==> config.mk <==
export PLATFORM = asap7
export DESIGN_NAME = pipe_stage_elastic
export DESIGN_NICKNAME = d
export VERILOG_FILES = /design/src/rtl/pipe_pkg.sv /design/src/rtl/sat_counter.sv /design/src/rtl/pipe_stage_elastic.sv
export SDC_FILE = /design/constraint.sdc
export NUM_CORES = 1
export LEC_CHECK = 0
export BUFFER_PORTS_ARGS = -buffer_cell BUFx2_ASAP7_75t_R
export CELL_PAD_IN_SITES_DETAIL_PLACEMENT = 0
export CELL_PAD_IN_SITES_GLOBAL_PLACEMENT = 1
export CORE_UTILIZATION = 49
export CORNER = TC
export CTS_CLUSTER_DIAMETER = 20
export DETAILED_ROUTE_END_ITERATION = 6
export MAX_ROUTING_LAYER = M5
export PLACE_DENSITY = 0.93
export SYNTH_ARGS = -nofsm -noshare
export SYNTH_HDL_FRONTEND = slang
export SYNTH_SLANG_ARGS = --single-unit
==> constraint.sdc <==
# times in ps, capacitances in fF
create_clock -name clk -period 488 [get_ports clk]
set_clock_uncertainty 20 [all_clocks]
set_input_delay 24.4 -clock clk [delete_from_list [all_inputs] [get_ports clk]]
set_output_delay 24.4 -clock clk [all_outputs]
set_load 5 [all_outputs]
==> src/rtl/pipe_pkg.sv <==
// pipe_pkg: types and width constants shared by every pipeline stage instance.
//   pipe_state_t : occupancy of an elastic stage (empty / main only / main+skid)
//   M_CTRL_BITS, WB_CTRL_BITS : control bits carried into MEM and WB
package pipe_pkg;

  localparam int unsigned M_CTRL_BITS  = 4;
  localparam int unsigned WB_CTRL_BITS = 6;
  localparam int unsigned CTRL_BITS    = M_CTRL_BITS + WB_CTRL_BITS;
  localparam int unsigned PAYLOAD_BITS = 200;
  localparam int unsigned STALL_BITS   = 16;

  typedef enum logic [1:0] {
    ST_EMPTY = 2'd0,
    ST_ONE   = 2'd1,
    ST_FULL  = 2'd2
  } pipe_state_t;

endpackage

==> src/rtl/sat_counter.sv <==
// sat_counter: up-counter that sticks at all-ones; clear wins over increment.
//   clk, rst_n : clock, async active-low reset
//   clr_i      : synchronous clear
//   inc_i      : count enable
//   cnt_o      : current count (registered)
module sat_counter #(
  parameter int unsigned WIDTH = 16
) (
  input  logic             clk,
  input  logic             rst_n,
  input  logic             clr_i,
  input  logic             inc_i,
  output logic [WIDTH-1:0] cnt_o
);

  logic [WIDTH-1:0] cnt_q, cnt_d;

  // Next count: clear, saturating increment, or hold.
  always_comb begin
    cnt_d = cnt_q;
    if (clr_i) begin
      cnt_d = '0;
    end else if (inc_i && (cnt_q != {WIDTH{1'b1}})) begin
      cnt_d = cnt_q + WIDTH'(1);
    end
  end

  always_ff @(posedge clk or negedge rst_n) begin
    if (!rst_n) begin
      cnt_q <= '0;
    end else begin
      cnt_q <= cnt_d;
    end
  end

  assign cnt_o = cnt_q;

endmodule

==> src/rtl/pipe_stage_elastic.sv <==
// pipe_stage_elastic: generic valid/ready pipeline register between two core stages.
//   clk, rst_n          : clock, async active-low reset
//   flush               : synchronous kill of held and incoming entries
//   in_valid/in_ready   : upstream handshake (in_ready registered when SKID=1)
//   in_ctrl/in_data     : upstream control field and payload
//   out_valid/out_ready : downstream handshake
//   out_ctrl/out_data   : held entry; out_ctrl is zero on bubbles
//   stall_cnt/stat_clr  : saturating count of downstream-stalled cycles, clear
module pipe_stage_elastic
  import pipe_pkg::*;
#(
  parameter int unsigned CTRL_WIDTH = CTRL_BITS,
  parameter int unsigned DATA_WIDTH = PAYLOAD_BITS,
  parameter int unsigned SKID       = 1,
  parameter int unsigned CNT_WIDTH  = STALL_BITS
) (
  input  logic                  clk,
  input  logic                  rst_n,
  input  logic                  flush,
  input  logic                  in_valid,
  output logic                  in_ready,
  input  logic [CTRL_WIDTH-1:0] in_ctrl,
  input  logic [DATA_WIDTH-1:0] in_data,
  output logic                  out_valid,
  input  logic                  out_ready,
  output logic [CTRL_WIDTH-1:0] out_ctrl,
  output logic [DATA_WIDTH-1:0] out_data,
  output logic [CNT_WIDTH-1:0]  stall_cnt,
  input  logic                  stat_clr
);

  localparam logic SKID_EN = 1'(SKID != 0);

  pipe_state_t           state_q, state_d;
  logic [CTRL_WIDTH-1:0] main_ctrl_q, main_ctrl_d;
  logic [DATA_WIDTH-1:0] main_data_q, main_data_d;
  logic [CTRL_WIDTH-1:0] skid_ctrl_q, skid_ctrl_d;
  logic [DATA_WIDTH-1:0] skid_data_q, skid_data_d;

  // Occupancy FSM and entry movement; main_ctrl is zeroed whenever the stage
  // empties so out_ctrl reads 0 on every bubble straight from the register.
  always_comb begin
    state_d     = state_q;
    main_ctrl_d = main_ctrl_q;
    main_data_d = main_data_q;
    skid_ctrl_d = skid_ctrl_q;
    skid_data_d = skid_data_q;
    if (flush) begin
      state_d     = ST_EMPTY;
      main_ctrl_d = '0;
    end else begin
      case (state_q)
        ST_EMPTY: begin
          if (in_valid) begin
            state_d     = ST_ONE;
            main_ctrl_d = in_ctrl;
            main_data_d = in_data;
          end
        end
        ST_ONE: begin
          if (in_valid && out_ready) begin
            main_ctrl_d = in_ctrl;
            main_data_d = in_data;
          end else if (in_valid && SKID_EN) begin
            // Downstream stalled: park the new entry behind the held one.
            state_d     = ST_FULL;
            skid_ctrl_d = in_ctrl;
            skid_data_d = in_data;
          end else if (!in_valid && out_ready) begin
            state_d     = ST_EMPTY;
            main_ctrl_d = '0;
          end
        end
        ST_FULL: begin
          if (out_ready) begin
            state_d     = ST_ONE;
            main_ctrl_d = skid_ctrl_q;
            main_data_d = skid_data_q;
          end
        end
        default: begin
          state_d     = ST_EMPTY;
          main_ctrl_d = '0;
        end
      endcase
    end
  end

  always_ff @(posedge clk or negedge rst_n) begin
    if (!rst_n) begin
      state_q     <= ST_EMPTY;
      main_ctrl_q <= '0;
      main_data_q <= '0;
      skid_ctrl_q <= '0;
      skid_data_q <= '0;
    end else begin
      state_q     <= state_d;
      main_ctrl_q <= main_ctrl_d;
      main_data_q <= main_data_d;
      skid_ctrl_q <= skid_ctrl_d;
      skid_data_q <= skid_data_d;
    end
  end

  // Upstream ready: state decode with skid, else pass-through of out_ready.
  if (SKID != 0) begin : g_skid
    assign in_ready = (state_q != ST_FULL);
  end else begin : g_noskid
    assign in_ready = (state_q == ST_EMPTY) | out_ready;
  end

  assign out_valid = (state_q != ST_EMPTY);
  assign out_ctrl  = main_ctrl_q;
  assign out_data  = main_data_q;

  sat_counter #(
    .WIDTH (CNT_WIDTH)
  ) u_stall_cnt (
    .clk   (clk),
    .rst_n (rst_n),
    .clr_i (stat_clr),
    .inc_i (out_valid & ~out_ready),
    .cnt_o (stall_cnt)
  );

endmodule

==> impl_metrics.yaml, run 1 <==
floorplan:
  die_w_microns: 26.8
  initial_core_util: 0.496
  dieArea_sq_um: 719
  die_h_microns: 26.8
  core_area_sq_um: 608
  rows: 91
  ios: 444
timing:
  fin_crit_sh: 0.992
  min_period_ps: 484
  holdWs_ps: -2.03
  setup_viol: 0
  clock.fmax_mhz: 2070
  worstMarginPinSlew_ps: 184
  relSlewSlack: 0.424
  hold_violations: 3
  finalMaxSlewViolations: 0
detailed_routing:
  drc: 0
  m3_length_mm: 4.67
  drt-total-wl_mm: 8.71
  via_count: 27600
  drt-m2-wl_mm: 2.57
  via_per_inst: 6.82
  avgRoutedWirePerCell_microns: 2.15
  drt_iter0_drc: 737
  ant_nets: 0
  dr.pass1.iters: 5
  wl_m4_mm: 1.04
clock_tree:
  cts_tree: "done"
  clk_latency_ps: 98
  h-tree-depth: 1
  cts_root_buf: "BUFx8"
  cts_sinks: 438
  clk_pin_slew_ps: 26
  clk_path_buf_depth: 3
  cts_buffers: 24
grt:
  grt_max_degree: 103
  grt.overflow.total: 0
  grt_pass1_vias: 23100
  grt_use_total: 0.159
  grt_pass1_wl_mm: 11.8
cells_and_area:
  multi_input_area_sq_um: 113
  final.fill_count: 2331
  seqCellArea_sq_um: 166
  stdcell_count: 4050
  n_antenna_cell: 0
  fin_util: 0.726
  fin_area_sq_um: 441
  syn_to_final_growth_pct: 46.3
  layout-drive-gt1-share: 0.479
  nets: 4068
logic_synthesis:
  synthAdderAreaFrac: 0
  yosys.area_share.simple: 0.134
  async_flop_share: 1.00
  synth_top_area_frac: 0.551
  ys_seq_elements: 438
  synth-xor-area-share: 0.00218
  synthTopCellsByArea: "DFFASRHQNx1 55%, AOI21x1 7.9%, OA211x2 7.8%"
  ys.flop_type: "DFFASRHQNx1"
  syn_avg_cell_area_sq_um: 0.154
  synth_comb_area_leader: "compound AO/OA/AOI/OAI gates"
  yosys_warnings: 1
  synth_commonest_cells: "438 x DFFASRHQNx1, 242 x INVx1, 219 x NOR2x1, 217 x AO21x1, 208 x NAND2x1"
  synth.most_common_cell: "DFFASRHQNx1"
  synth_area_leader_cell: "DFFASRHQNx1"
  netlist_instances: 1956
  synth-seq-area-share: 0.551
  synthesis.area_sq_um: 302
  synth_compound_area_frac: 0.239
  synth_cell_types: 31
critical_path:
  crit_type: "reg -> out"
  startpoint_type: "flop"
  path_max_fanout: 57
  end_kind: "primary output"
  required_ps: 444
  arrival_ps: 440
power:
  power_frac_seq: 0.435
  share_comb_of_total_power: 0.341
  clockPowerShare: 0.225
  ir_drop_uv: 3650
  switching_share: 0.339
  p_sw_mw: 1.15
  power_density_nw_per_um2: 7710
  leakagePower_nw: 309
  p_int_mw: 2.25
place:
  dp_cells: 2922
  dp_hpwl_mm: 4.89
  placed_area_sq_um: 352
  place.gp.congestion: 0.625
  portBuffers: 443
status:
  status: "finished, violations left"
  violations: "hold timing"
hold_path:
  hold_class: "in -> reg"
job:
  cap_violations: 0
## sequential cells by signal (all words and copies together) (netlist names)
name,flops
u_stall_cnt.cnt_o,16
out_ctrl,10
skid_data_q,200
skid_ctrl_q,10
out_data,200
state_q,2
## final timing paths
kind	from	end	slack (ps)	cells after the start
min	in_data[130]	skid_data_q[130]$_DFFE_PN0P_	-2	6
min reg2reg	out_data[195]$_DFFE_PN0P_	out_data[195]$_DFFE_PN0P_	37	1
min in group asynchronous	rst_n	out_data[25]$_DFFE_PN0P_	5	6
max reg2reg	state_q[0]$_DFFE_PN0P_	out_data[102]$_DFFE_PN0P_	48	6
max	state_q[0]$_DFFE_PN0P_	in_ready	4	4
max in group asynchronous	rst_n	skid_data_q[100]$_DFFE_PN0P_	297	8
## worst max-delay path: stages, from the launching register on
cell	delay, ps
DFFASRHQNx1	92
AND2x2	74
INVx8	49
BUFx6f	49
BUFx2	41
## timing repair
action | CTS | global route
endpoints found under the hold margin | 652 | 420
setup buffers | 0 | 3
hold buffers | 595 | 488
setup endpoints to repair | 0 | 1
## layer usage
| layer | vias to the layer above | part of all wire | global-route usage |
|---|---|---|---|
| M4 | 410 | 0.12 | 0.0269 |
| M1 | 9775 | - | - |
| M5 | 0 | 0.050 | 0.0350 |
| M7 | - | 0 | - |
| M6 | 0 | 0 | - |
| M2 | 14900 | 0.29 | 0.276 |
| M3 | 2502 | 0.54 | 0.257 |
## final cells by class
cell class,count,area share
sequential,438,0.376
clock inverter,8,0.00155
tie,438,0.0434
inverter,243,0.0243
timing repair buffer,1578,0.266
multi-input combinational,1129,0.256
clock buffer,34,0.0200
tap,182,0.0120
## cells in the final DEF, fill, tap and decap left out, types with 2 or more instances in the layout
cell         instances
BUFx2             1528
DFFASRHQNx1        438
TIEHIx1            438
INVx1              242
NOR2x1             219
AO21x1             217
NAND2x1            208
AOI21x1            204
OA211x2            202
BUFx3               33
BUFx16f             22
BUFx6f              16
AOI22x1             13
OAI22x1             10
AND2x2               8
OA21x2               8
OR3x1                8
BUFx8                7
OAI21x1              6
BUFx10               6
OR2x2                5
OR4x1                5
OR5x1                3
XNOR2x2              3
INVx3                3
INVx4                3
AND4x1               2
AO221x2              2
INVx5                2
## logic make-up (layout without fill, tap and decap cells)
family | after synthesis | after routing
xor gates and xnor gates | 4 | 4
and+or+nand+nor | 460 | 460
other | 1 | 438
AOI/OAI and AO/OA | 665 | 665
buffers and inverters | 388 | 1863
DFF | 438 | 438
## power by group through the flow
stage	logic, mW	registers [mW]	clock network (mW)
2_1_floorplan	0.632	1.46	0
3_3_place_gp	0.835	1.48	0
3_5_place_dp	0.846	1.49	0
4_1_cts	1.04	1.47	0.762
5_1_grt	1.20	1.49	0.790
6_report	1.16	1.48	0.764
## metrics by stage
| step | hold slack [ps] | setup TNS [ps] | power, mW | setup slack [ps] |
|---|---|---|---|---|
| detailed placement | 20.4 | 0 | 2.33 | 67.7 |
| finish | -2.03 | 0 | 3.40 | 3.98 |
| global placement | 17.9 | 0 | 2.32 | 78.4 |
| CTS | -70.2 | 0 | 3.27 | 8.31 |
| global route | -0.802 | -0.235 | 3.48 | -0.235 |
| floorplan | -16.8 | 0 | 2.09 | 176 |
No activity file was read; power rests on OpenSTA's default activity.
==> run 2: changes to the inputs <==
--- a/config.mk
+++ b/config.mk
@@ -12,6 +12,8 @@
 export CORNER = TC
 export CTS_CLUSTER_DIAMETER = 20
 export DETAILED_ROUTE_END_ITERATION = 6
+export GPL_ROUTABILITY_DRIVEN = 0
+export GPL_TIMING_DRIVEN = 0
 export MAX_ROUTING_LAYER = M5
 export PLACE_DENSITY = 0.93
 export SYNTH_ARGS = -nofsm -noshare
==> run 2 against run 1 <==
  * The flow now finishes without violations
  * Cell count increased by 2.3%
  * Total power increased by 0.46%
  * Via count increased by 2.1%
  * Sequential cell count unchanged
  * Cell area increased by 1.7%
  * Critical endpoint unchanged
  * Largest cell class unchanged
==> impl_metrics.yaml, run 2 (synthesis gave the netlist of run 1 again) <==
critical_path:
  crit_type: "reg -> out"
  end_kind: "primary output"
  required_ps: 444
  arrival_ps: 348
  path_max_fanout: 10
  startpoint_type: "flop"
detailed_routing:
  avgRoutedWirePerCell_microns: 2.22
  m3_length_mm: 4.93
  dr.max_layer_used: "M5"
  via_per_inst: 6.80
  ant_nets: 0
  dr.pass1.iters: 4
  drt-m2-wl_mm: 2.82
  drt_iter0_drc: 806
  drc: 0
  drt-total-wl_mm: 9.20
  wl_m4_mm: 1.06
  via_count: 28200
clock_tree:
  clk_latency_ps: 99
  cts_root_buf: "BUFx8"
  cts_sinks: 438
  cts_buffers: 25
  clk_path_buf_depth: 3
  post-cts-setup-buffer-count: 0
  clk_pin_slew_ps: 17
  h-tree-depth: 1
  cts_tree: "done"
power:
  leakagePower_nw: 320
  ir_drop_uv: 3580
  power_density_nw_per_um2: 7610
cells_and_area:
  final.fill_count: 2436
  stdcell_count: 4145
  layout-drive-gt1-share: 0.491
  layout_commonest_cell: "BUFx2"
  nets: 4161
  final_cell_mix: "1618 x BUFx2, 438 x DFFASRHQNx1, 438 x TIEHIx1"
  n_antenna_cell: 0
  syn_to_final_growth_pct: 48.8
  seqCellArea_sq_um: 166
  multi_input_area_sq_um: 113
job:
  cap_violations: 0
timing:
  relSlewSlack: 0.164
  setup_ws_ps: 95.7
  finalMaxSlewViolations: 0
  hold_violations: 0
  worstMarginPinSlew_ps: 267
  min_period_ps: 392
  setup_viol: 0
  holdWs_ps: 2.84
  grt_setup_unrepaired: "false"
  clock.fmax_mhz: 2550
  fin_crit_sh: 0.804
floorplan:
  rows: 91
  dieArea_sq_um: 719
  die_w_microns: 26.8
  ios: 444
  die_h_microns: 26.8
  initial_core_util: 0.496
  core_area_sq_um: 608
place:
  dp_hpwl_mm: 5.52
  dp_slack_ps: 149
  dp_cells: 3021
  portBuffers: 442
grt:
  grt_max_degree: 98
  grt.overflow.total: 0
  grt_pass1_wl_mm: 12.4
  grt_pass1_vias: 23600
  grt_use_total: 0.169
hold_path:
  hold_class: "in -> reg"
status:
  status: "completed"
## run 2: changes by cell type in the layout (fill, tap and decap cells not counted)
cell and change:
BUFx6f -14, BUFx10 -4, CKINVDCx6p67 +1, BUFx3 +3
INVx8 -1, INVx3 +3, BUFx4f +11, BUFx2 +90
INVx5 +1, BUFx24 +4, INVx2 +1
## run 2: per-layer routing
layer  vias up  GRT usage
M1        9964          -
M2       15200      0.295
M3        2619      0.277
M4         398     0.0271
M5           0     0.0362
M6           0          -
M7           -          -
## run 2: path summary, 6_finish.rpt
check	startpoint	end	slack, ps	depth (start not counted)
min reg2reg	out_data[13]$_DFFE_PN0P_	out_data[13]$_DFFE_PN0P_	37	1
min	in_data[57]	skid_data_q[57]$_DFFE_PN0P_	3	6
max in group asynchronous	rst_n	out_data[51]$_DFFE_PN0P_	254	7
max	state_q[1]$_DFFE_PN0P_	in_ready	96	7
min in group asynchronous	rst_n	out_data[136]$_DFFE_PN0P_	19	6
max reg2reg	u_stall_cnt.cnt_o[0]$_DFFE_PN0P_	u_stall_cnt.cnt_o[10]$_DFFE_PN0P_	131	7
## run 2: area by class of cell
| cell class | instances | area share |
|---|---|---|
| well taps | 182 | 0.0118 |
| clock buffers | 32 | 0.0191 |
| plain buffers | 145 | 0.0261 |
| tie cells | 438 | 0.0427 |
| flip-flops and latches | 438 | 0.370 |
| repair buffers | 1525 | 0.251 |
| inverters | 243 | 0.0237 |
| clock inverters | 13 | 0.00302 |
| multi-input cells | 1129 | 0.252 |
## run 2: stage by stage
stage | util | setup TNS [ps] | power (mW) | area [sq um]
2_1_floorplan | - | 0 | 2.09 | 321
3_3_place_gp | 0.589 | -145816 | 2.34 | 358
6_report | 0.738 | 0 | 3.42 | 449
4_1_cts | 0.683 | 0 | 3.30 | 415
5_1_grt | 0.738 | 0 | 3.50 | 449
3_5_place_dp | 0.592 | 0 | 2.35 | 360
## run 2: worst max-delay path, cell delays in order, from the launching register on
cell and delay [ps]:
DFFASRHQNx1 58, BUFx4f 28, INVx1 10, AND2x2 26
INVx2 16, BUFx3 35, BUFx2 40, BUFx2 35
## run 2: power breakdown
part	switching, mW	total [mW]	internal (mW)
combinational	0.583	1.17	0.589
clock	0.386	0.766	0.380
sequential	0.195	1.48	1.28
total	1.16	3.42	2.25
## run 2: timing repair
item | CTS | global route
hold buffers | 615 | 464
endpoints found under the hold margin | 557 | 428
endpoints found under the setup margin | 0 | 0
==> run 3: changes to the inputs <==
--- a/config.mk
+++ b/config.mk
@@ -5,17 +5,18 @@
 export SDC_FILE = /design/constraint.sdc
 export NUM_CORES = 1
 export LEC_CHECK = 0
+export ABC_AREA = 1
 export BUFFER_PORTS_ARGS = -buffer_cell BUFx2_ASAP7_75t_R
 export CELL_PAD_IN_SITES_DETAIL_PLACEMENT = 0
 export CELL_PAD_IN_SITES_GLOBAL_PLACEMENT = 1
-export CORE_UTILIZATION = 49
+export CORE_UTILIZATION = 41
 export CORNER = TC
 export CTS_CLUSTER_DIAMETER = 20
 export DETAILED_ROUTE_END_ITERATION = 6
 export GPL_ROUTABILITY_DRIVEN = 0
 export GPL_TIMING_DRIVEN = 0
 export MAX_ROUTING_LAYER = M5
-export PLACE_DENSITY = 0.93
+export PLACE_DENSITY = 0.84
 export SYNTH_ARGS = -nofsm -noshare
 export SYNTH_HDL_FRONTEND = slang
 export SYNTH_SLANG_ARGS = --single-unit
==> constraint.sdc (replaced) <==
# times in ps, capacitances in fF
create_clock -name clk -period 320 [get_ports clk]
set_clock_uncertainty 20 [all_clocks]
set_input_delay 16 -clock clk [delete_from_list [all_inputs] [get_ports clk]]
set_output_delay 16 -clock clk [all_outputs]
set_load 5 [all_outputs]
==> run 3 against run 2 <==
  * Clock-buffer cell count grew 4
  * Critical endpoint is now out_data[183]$_DFFE_PN0P_
  * Largest power group unchanged
  * Area after synthesis grew 5.5%
  * Register-to-register slack lost 130 ps
  * Largest cell class unchanged
  * The flow now finishes with violations (setup timing)
  * Worst setup slack lost 97 ps
  * Via count shrank 0.32%
==> impl_metrics.yaml, run 3 <==
clock_tree:
  cts_sinks: 438
  clk_path_buf_depth: 3
  cts_tree: "done"
  clk_latency_ps: 97
  cts_root_buf: "BUFx8"
  clk_pin_slew_ps: 18
  cts_buffers: 25
  h-tree-depth: 1
timing:
  worstMarginPinSlew_ps: 205
  clock.fmax_mhz: 3110
  fin_crit_sh: 1.00
  grt_setup_unrepaired: "true"
  fin_tns_setup_ps: -1.32
  setup_ws_ps: -1.25
  setup_viol: 2
  finalMaxSlewViolations: 0
  relSlewSlack: 0.360
  min_period_ps: 321
  hold_violations: 0
detailed_routing:
  m3_length_mm: 4.71
  drt-total-wl_mm: 9.11
  wl_m4_mm: 1.08
  via_count: 28100
  dr.pass1.iters: 4
  drt-m2-wl_mm: 2.99
  drc: 0
  avgRoutedWirePerCell_microns: 2.01
  drt_iter0_drc: 489
  via_per_inst: 6.19
  ant_nets: 0
logic_synthesis:
  ys_seq_elements: 438
  synth.most_common_cell: "NOR2x1"
  synth_area_leader_cell: "DFFASRHQNx1"
  async_flop_share: 1.00
  synth_top_area_frac: 0.522
  synth-seq-area-share: 0.522
  synthTopCellsByArea: "DFFASRHQNx1 52%, NOR2x1 13%, AO21x1 12%"
  netlist_instances: 2218
  ys.flop_type: "DFFASRHQNx1"
  synth_cell_types: 25
  syn_avg_cell_area_sq_um: 0.143
  synth_commonest_cells: "458 x NOR2x1, 438 x DFFASRHQNx1, 431 x AO21x1, 249 x NAND2x1, 238 x INVx1"
  synthesis.area_sq_um: 318
  yosys_warnings: 1
floorplan:
  die_h_microns: 29.9
  core_area_sq_um: 766
  ios: 444
  rows: 102
  die_w_microns: 29.9
  initial_core_util: 0.415
  dieArea_sq_um: 891
critical_path:
  startpoint_type: "flop"
  crit_buf_inv: 4
  path_common_cell: "BUFx6f"
  path_cells: "BUFx3 > NAND2x1 > OAI22x1 > AOI21x1 > BUFx6f > BUFx6f > BUFx6f > NAND2x1 > OAI21x1"
  slowest_stage: "DFFASRHQNx1"
  slowest_delay_ps: 66
  path_max_fanout: 10
  end_kind: "flop"
  arrival_ps: 373
  worst_path_dominant_cell_family: "buffers and inverters"
  required_ps: 372
  crit_type: "reg -> reg"
place:
  dp_hpwl_mm: 5.89
  portBuffers: 442
  dp_cells: 3358
  placed_area_sq_um: 379
cells_and_area:
  stdcell_count: 4542
  n_antenna_cell: 0
  final_cell_mix: "1601 x BUFx2, 457 x NOR2x1, 438 x DFFASRHQNx1, 438 x TIEHIx1, 431 x AO21x1"
  syn_to_final_growth_pct: 50.7
  fin_area_sq_um: 479
  layout_commonest_cell: "BUFx2"
  final.fill_count: 3462
  layout-drive-gt1-share: 0.422
  nets: 4486
power:
  switching_share: 0.387
  leakagePower_nw: 350
  share_comb_of_total_power: 0.400
  power_density_nw_per_um2: 15200
  ir_drop_uv: 6330
  clockPowerShare: 0.162
  p_int_mw: 4.46
  power_frac_seq: 0.438
  p_sw_mw: 2.82
status:
  violations: "setup timing"
  status: "finished, violations left"
grt:
  grt.overflow.total: 0
  grt_use_total: 0.143
  grt_pass1_wl_mm: 13.0
  grt_pass1_vias: 24800
  grt_max_degree: 93
hold_path:
  hold_class: "in -> reg"
job:
  cap_violations: 0
[run 3: changes by cell type after synthesis, sizes merged, moves of 13 or more]
cell | previous run | this run
AOI21 | 204 | 11
NAND2 | 208 | 249
OAI21 | 6 | 210
AOI22 | 13 | 0
NOR2 | 220 | 460
AO21 | 217 | 431
OA211 | 202 | 0
[run 3: cell type report]
class | instances | area, sq um | area share
flip-flops and latches | 438 | 166 | 0.346
plain buffers | 141 | 17.8 | 0.0372
clock inverters | 7 | 0.627 | 0.00131
tie cells | 438 | 19.2 | 0.0400
well taps | 256 | 7.46 | 0.0156
repair buffers | 1591 | 119 | 0.248
multi-input cells | 1396 | 130 | 0.271
clock buffers | 36 | 9.19 | 0.0192
inverters | 239 | 10.5 | 0.0219
[run 3: metal layers]
metal	part of all wire	up-vias	track usage
M1	-	10600	-
M2	0.33	15100	0.252
M3	0.52	2066	0.232
M4	0.12	324	0.0283
M5	0.035	0	0.0253
M6	0	0	-
M7	0	-	-
[run 3: logic make-up after synthesis]
kind of cell	count (synthesis)	share of synthesized area
AO/OA/AOI/OAI	656	0.202
XOR/XNOR	5	0.00252
other	1	0.000138
buffers and inverters	383	0.0703
AND/OR/NAND/NOR	735	0.203
flip-flops	438	0.522
[run 3: worst reg2reg max path: cells and delay by family, from the launching register on]
family                 cells  stage delay (ps)
AO/OA/AOI/OAI              3               55
flip-flops                 1               66
AND/OR/NAND/NOR            2               39
buffers and inverters      4              117
[run 3: final timing paths]
| path | cells past startpoint | slack (ps) | to | startpoint |
|---|---|---|---|---|
| worst max register to register | 9 | -1 | out_data[183]$_DFFE_PN0P_ | state_q[1]$_DFFE_PN0P_ |
| worst min register to register | 1 | 36 | out_data[11]$_DFFE_PN0P_ | out_data[11]$_DFFE_PN0P_ |
| max in group asynchronous | 9 | 22 | skid_data_q[17]$_DFFE_PN0P_ | rst_n |
| worst min-delay path | 7 | 5 | skid_data_q[170]$_DFFE_PN0P_ | in_data[170] |
| min in group asynchronous | 7 | 17 | out_data[137]$_DFFE_PN0P_ | rst_n |
| worst max-delay path | 9 | -1 | out_data[183]$_DFFE_PN0P_ | state_q[1]$_DFFE_PN0P_ |
[run 3: metrics by stage]
| stage | setup WS [ps] | power [mW] | hold WS (ps) | util |
|---|---|---|---|---|
| after global placement | -541 | 5.75 | 22.5 | 0.492 |
| after detailed placement | -71.7 | 5.77 | 4.46 | 0.495 |
| final | -1.25 | 7.29 | 5.10 | 0.626 |
| after floorplan | -6.63 | 5.08 | -25.2 | - |
| after global routing | -11.1 | 7.50 | -0.00967 | 0.626 |
| after CTS | -23.5 | 7.10 | -54.7 | 0.577 |
[run 3: timing repair]
action / 4_1_cts / 5_1_grt
gates cloned: 0 / 5
setup buffers: 3 / 10
gates resized for setup: 109 / 102
setup endpoints to repair: 427 / 372
pin swaps: 2 / 1
hold endpoints to repair: 612 / 292
hold buffers: 682 / 445
[run 3: power groups by stage]
| stage | Sequential [mW] | Clock [mW] | Combinational (mW) |
|---|---|---|---|
| final | 3.19 | 1.18 | 2.92 |
| after global routing | 3.23 | 1.24 | 3.03 |
| after CTS | 3.18 | 1.19 | 2.73 |
| after detailed placement | 3.21 | 0 | 2.56 |
| after global placement | 3.21 | 0 | 2.53 |
| after floorplan | 3.13 | 0 | 1.94 |
